**src/rtl/program_sequencer.sv**
```systemverilog
// Instruction-memory program counter with stall, jump, halt/resume and end-address stop.
// Optional return stack for call/ret is enabled by defining PC_CALL_STACK_EN.
module program_sequencer #(
  parameter int unsigned       ADDR_W      = 8,
  parameter int unsigned       STACK_DEPTH = 4,
  parameter logic [ADDR_W-1:0] RESET_ADDR  = '0,
  parameter logic [ADDR_W-1:0] END_ADDR    = '1
) (
  input  logic                             clk,
  input  logic                             rst,
  input  logic                             en,
  input  logic                             jump,
  input  logic                             call,
  input  logic                             ret,
  input  logic [ADDR_W-1:0]                target,
  input  logic                             halt_req,
  input  logic                             resume,
  output logic [ADDR_W-1:0]                pc_out,
  output logic                             stop,
  output logic                             stack_err,
  output logic [$clog2(STACK_DEPTH+1)-1:0] depth
);

  localparam int unsigned         DEPTH_W    = $clog2(STACK_DEPTH + 1);
  localparam logic [DEPTH_W-1:0]  FULL_DEPTH = DEPTH_W'(STACK_DEPTH);

  typedef enum logic [0:0] {StRun, StStopped} state_e;

  state_e              state_q, state_d;
  logic [ADDR_W-1:0]   pc_q, pc_d, pc_inc, top_entry;
  logic [DEPTH_W-1:0]  depth_q, depth_d;
  logic                err_q, err_d;
  logic                ret_req, call_req, jump_req;

  assign pc_inc = pc_q + ADDR_W'(1);

`ifdef PC_CALL_STACK_EN
  localparam int unsigned IDX_W = (STACK_DEPTH > 1) ? $clog2(STACK_DEPTH) : 1;

  // Rounded up to a power of two so the index width matches exactly.
  logic [ADDR_W-1:0] stack_q [2**IDX_W];
  logic              push;

  assign ret_req   = ret;
  assign call_req  = call;
  assign jump_req  = jump;
  assign top_entry = stack_q[IDX_W'(depth_q - DEPTH_W'(1))];
  assign push      = (state_q == StRun) && en && !halt_req && !ret && call &&
                     (depth_q != FULL_DEPTH);

  // Contents are don't-care after reset; occupancy lives in depth_q.
  always_ff @(posedge clk) begin
    if (push) begin
      stack_q[IDX_W'(depth_q)] <= pc_inc;
    end
  end
`else
  logic unused_ret;

  assign unused_ret = ret;
  assign ret_req    = 1'b0;
  assign call_req   = 1'b0;
  assign jump_req   = jump | call;
  assign top_entry  = '0;
`endif

  always_comb begin
    state_d = state_q;
    pc_d    = pc_q;
    depth_d = depth_q;
    err_d   = err_q;
    unique case (state_q)
      StRun: begin
        if (en) begin
          if (halt_req) begin
            state_d = StStopped;
          end else if (ret_req) begin
            if (depth_q != '0) begin
              pc_d    = top_entry;
              depth_d = depth_q - DEPTH_W'(1);
            end else begin
              err_d   = 1'b1;
              state_d = StStopped;
            end
          end else if (call_req) begin
            // Overflow drops the push but still redirects.
            if (depth_q != FULL_DEPTH) begin
              depth_d = depth_q + DEPTH_W'(1);
            end else begin
              err_d = 1'b1;
            end
            pc_d = target;
          end else if (jump_req) begin
            pc_d = target;
          end else if (pc_q == END_ADDR) begin
            state_d = StStopped;
          end else begin
            pc_d = pc_inc;
          end
        end
      end
      StStopped: begin
        if (resume) begin
          state_d = StRun;
          if (jump_req) begin
            pc_d = target;
          end
        end
      end
      default: state_d = StRun;
    endcase
  end

  always_ff @(posedge clk or posedge rst) begin
    if (rst) begin
      state_q <= StRun;
      pc_q    <= RESET_ADDR;
      depth_q <= '0;
      err_q   <= 1'b0;
    end else begin
      state_q <= state_d;
      pc_q    <= pc_d;
      depth_q <= depth_d;
      err_q   <= err_d;
    end
  end

  assign pc_out    = pc_q;
  assign stop      = (state_q == StStopped);
  assign depth     = depth_q;
  assign stack_err = err_q;

endmodule

```
**config.mk**
```make
export PLATFORM = ihp-sg13g2
export DESIGN_NAME = program_sequencer
export DESIGN_NICKNAME = d
export VERILOG_FILES = /design/src/rtl/program_sequencer.sv
export SDC_FILE = /design/constraint.sdc
export NUM_CORES = 1
export LEC_CHECK = 0
export ABC_AREA = 1
export BUFFER_PORTS_ARGS = -buffer_cell sg13g2_buf_2
export CAP_MARGIN = 20
export CORE_AREA = 20 20 83 86
export DETAILED_ROUTE_END_ITERATION = 7
export DIE_AREA = 0 0 103 106
export SYNTH_ARGS = -nofsm -noshare
export SYNTH_HDL_FRONTEND = slang
export SYNTH_SLANG_ARGS = --single-unit
export TNS_END_PERCENT = 100
```
**constraint.sdc**
```tcl
create_clock -name clk -period 1.44 [get_ports clk]
set_input_delay 0.072 -clock clk [delete_from_list [all_inputs] [get_ports clk]]
set_output_delay 0.072 -clock clk [all_outputs]
set_load 0.03 [all_outputs]
```
## Word level (Yosys, flattened, before mapping)

Index checks and enable logic that the tools add are counted.

- Bits in registers: 9
- Output and inout port bits: 13
- Logic and storage cells: 25
- Input port bits: 16

- Bitwise gates (word level): 2
- Equal/unequal tests: 6
- Reduce and logical (&&, ||, !) cells: 1
- Add/sub/neg operators: 1
- Multiplexer cells: 13

Operators by type and width:

| operator | count |
|---|---|
| two-way mux 8 bit | 6 |
| case mux 8 bit (2 select lines) | 1 |
| adder 8 x 1 -> 8 bit, second input constant | 1 |
| == test 8 bit, second input constant | 1 |
| inequality test 2 bit, second input constant | 3 |
| two-way mux 1 bit | 5 |
| AND reduction 5 bit | 1 |
| inequality test 3 bit, second input constant | 1 |
| inequality test 2 x 1 -> 1 bit, second input constant | 1 |
| case mux 1 bit (2 select lines) | 1 |
| inverter 1 bit | 1 |
| OR 1 bit | 1 |

## Longest topological paths before layout

- Word-level depth: 6
- Gate-level depth with buffers: 9
- Depth with buffers taken out: 8

## Worst setup path before layout

Ideal clock, no wire load.

- Path kind: flip-flop to flip-flop
- Start point: reg pc_q[0] (netlist: pc_out[0])
- End point: reg pc_q[4] (netlist: pc_out[4])
- Data required time: 1,313 ps
- Stages on the path, launching flop included: 10
- Data arrival time: 1,086 ps
- Buffers on the path: 1
- Library setup time: 127 ps
- Setup slack: 227 ps
- Clock period less this slack: 1,213 ps
- Cells stage by stage: dfrbpq_1 nand2_2 nor3_2 nand3_1 nor2b_1 nand3_1 nand2_2 buf_8 nand2_1 o21ai_1

- Cells in the longest elaborated chain, start to end: 6
- Elaborated cells between the ends (all ways): 9
- Classes of those cells: add/sub: 1; eq/ne: 2; mux: 5; reduce/logical: 1

RTL lines:

| item | line | text |
|---|---|---|
| start: declaration | 30 | `logic [ADDR_W-1:0] pc_q, pc_d, pc_inc, top_entry;` |
| start signal: assignment | 122 | `pc_q <= pc_d;` |
| adder 8 x 1 -> 8 bit | 35 | `assign pc_inc = pc_q + ADDR_W'(1);` |
| two-way mux 8 bit | 95 | `end else if (pc_q == END_ADDR) begin` |
| two-way mux 8 bit | 93 | `end else if (jump_req) begin` |
| two-way mux 8 bit | 75 | `if (halt_req) begin` |
| two-way mux 8 bit | 74 | `if (en) begin` |
| case mux 8 bit (2 select lines) | 72 | `unique case (state_q)` |

Several ways; a longest one is shown, not always the timed one. The select of a mux whose other input is x is not followed.
A chain may end at the register's enable or synchronous reset.

## Worst setup path after layout

- Start point: reg pc_q[0] (netlist: pc_out[0])
- End point: reg pc_q[7] (netlist: pc_out[7])

The elaborated chain is that of the path after synthesis.

==> impl_metrics.ini <==
[floorplanning]
start_util_pct = 28.1
core_mm2 = 0.00377
core.rowCount = 16
die_h_um = 106
taps = 0
num_io_pins = 29
die_w_um = 103
die_area_mm2 = 0.0109

[grt]
overflow = 0
grt_max_degree = 9
grt_pass1_vias = 594
grt_pass1_wl_um = 3640
antenna_found_initial = 0
track_usage_pct = 3.23

[cells_and_area]
num_antenna_cells = 0
fin_nets = 133
drive_gt1_share_pct = 26.7
synthToLayoutAreaGrowth_pct = 26.2
fillers = 268

[clocking]
cts_max_level = 1
clk_path_buf_depth = 2
path_clk_slew_ns = 0.06
cts_made_buffers = 3
clk_latency_ns = 0.16
cts_hold_buf = 0
cts-root-buf = buf_2
cts_tree = done
cts.sinks = 9

[timing]
setup-tns-final_ns = 0
slew_viol_final = 0
drv_fanout = 0
clock_skew_ns = 0.00938
fin_crit_sh_pct = 85.6
fmax_mhz = 811
setup_viol = 0
tightest_slew_ns = 0.165
final.setup.worst_slack_ns = 0.208
final_hold_viol_count = 0
rsz0062_at_grt = no
max-slew-margin-rel_pct = 93.4
period_needed_ns = 1.23

[yosys]
yosysWarnings = 1
ys_seq_area_share_pct = 41.5
yosys_most_used_dff = dfrbpq_1
synth-seq-cells = 9
yosysMostFrequentCell = nand2_1
syn_avg_cell_area_um2 = 12.9
synth_cells = 82
synth_top_area_cell = dfrbpq_1
synthTopCellsByCount = nand2_1 (13), dfrbpq_1 (9), nor2_1 (9)
synth_top_area_share_pct = 41.5
synthDistinctLibCells = 20
yosys-top-cells-area = dfrbpq_1 (42%), nand2_1 (8.9%), a21oi_1 (6.8%)
netlist_area_mm2 = 0.00106

[detailed_routing]
vias = 610
dr.pass1.iters = 4
wl_per_cell_um = 20.5
drc = 0
routed-wl-metal3_um = 1050
ant_nets = 0
vias_per_cell = 5.26
totalWireLength_um = 2380
metal4_length_um = 46
drt-metal2-wl_um = 1290
drt_iter0_drc = 45

[place]
dp_hpwl_um = 1930
place.gp.congestion = 0.508
io_buffers = 23
place_ws_ns = 0.168

[critical_path]
arrival_ns = 1.28
cpMaxStageDelayCell = dfrbpq_1
ff2ff_path_depth = 9
cp_slowest_stage_delay_ns = 0.24
path_delay_family = simple AND/OR/NAND/NOR gates
r2r_slack_ns = 0.21
cp.required_ns = 1.48
critical_path_class = flop to flop
r2r_end = pc_out[7]
cp_num_buf_inv = 1
cp-start-kind = flop
end_kind = flop
reg2reg_from = pc_out[0]
crit_chain = nand2_2 > nor3_2 > nand3_1 > nor2b_1 > nand3_1 > nand2_2 > buf_1 > nor2_1 > a21oi_1
path_max_fanout = 6

[pwr]
peakVddDrop_mv = 2.89
power.total_mw = 0.905
power.leakage_nw = 155
p_per_area_mw_per_mm2 = 676

[hold_path]
hp-class = input pin to flop
hold_start = target[4]
min_path_cells = 3
whs_endpoint = pc_out[4]

[outcome]
status = completed

[flow_run]
drv_cap = 0
## stage by stage
stage	area, um2	std cells	utilization (%)	hold WS, ns
2_1_floorplan	1080	85	-	0.200
5_1_grt	1340	116	35.5	0.120
3_5_place_dp	1270	107	33.7	0.278
3_3_place_gp	1270	107	33.7	0.274
6_report	1340	116	35.5	0.110
4_1_cts	1300	111	34.5	0.0957
## report_power, final
| part | internal, mW | total, mW | switching (mW) |
|---|---|---|---|
| Combinational | 0.117 | 0.300 | 0.183 |
| Sequential | 0.444 | 0.503 | 0.0590 |
| Clock | 0.0436 | 0.101 | 0.0576 |
| Total | 0.605 | 0.905 | 0.300 |
## registers in the layout, summed over array words and instances (netlist names)
register  cells
pc_out        8
stop          1
## layout make-up
class | instances | area (um2) | share of cell area (%)
Tie cell | 4 | 29.0 | 2.17
Clock buffer | 3 | 27.2 | 2.03
Clock inverter | 1 | 5.44 | 0.407
Multi-Input combinational cell | 59 | 515 | 38.5
Inverter | 7 | 38.1 | 2.85
Sequential cell | 9 | 441 | 32.9
Timing Repair Buffer | 33 | 283 | 21.1
## how the worst max path moves through the flow
stage / from / endpoint / slack, ns / cells past startpoint
global route: pc_out[0] / pc_out[5] / 0.1 / 9
finish: pc_out[0] / pc_out[7] / 0.21 / 9
global placement: pc_out[0] / pc_out[2] / 0.21 / 9
CTS: pc_out[0] / pc_out[1] / 0.14 / 9
floorplan: pc_out[0] / pc_out[4] / 0.23 / 9
detailed placement: pc_out[0] / pc_out[1] / 0.17 / 9
## layout by cell type, fill, tap and decap left out, types with 3 or more instances in the layout
master / count
o21ai_1: 8
nor3_1: 4
dfrbpq_1: 9
nor2_1: 9
nand2b_1: 3
tielo: 4
a21oi_1: 8
inv_1: 8
nand2_1: 13
buf_2: 27
buf_1: 9
nand3_1: 4
## repair_timing
action,CTS,global route
setup buffers,0,5
resized for setup,0,0
endpoints found under the setup margin,0,4
## routing by layer
metal	vias up	part of all wire [%]	GRT usage, %
Metal5	-	0	0
Metal2	263	54	8.46
Metal4	0	1.9	0
Metal3	11	44	4.97
Metal1	336	-	-
## tightest hold or removal path, delay by kind of cell
kind,cells,cell delay [ns]
compound gates,2,0.12
buf+inv,1,0.06
## kinds of logic after synthesis
kind of cell | after synthesis | synth area share [%]
AOI/OAI and AO/OA | 17 | 14.7
buffers and inverters | 13 | 9.23
DFF | 9 | 41.5
other | 1 | 0.684
and+or+nand+nor | 42 | 33.8
Power figures use the tool's default switching activity.
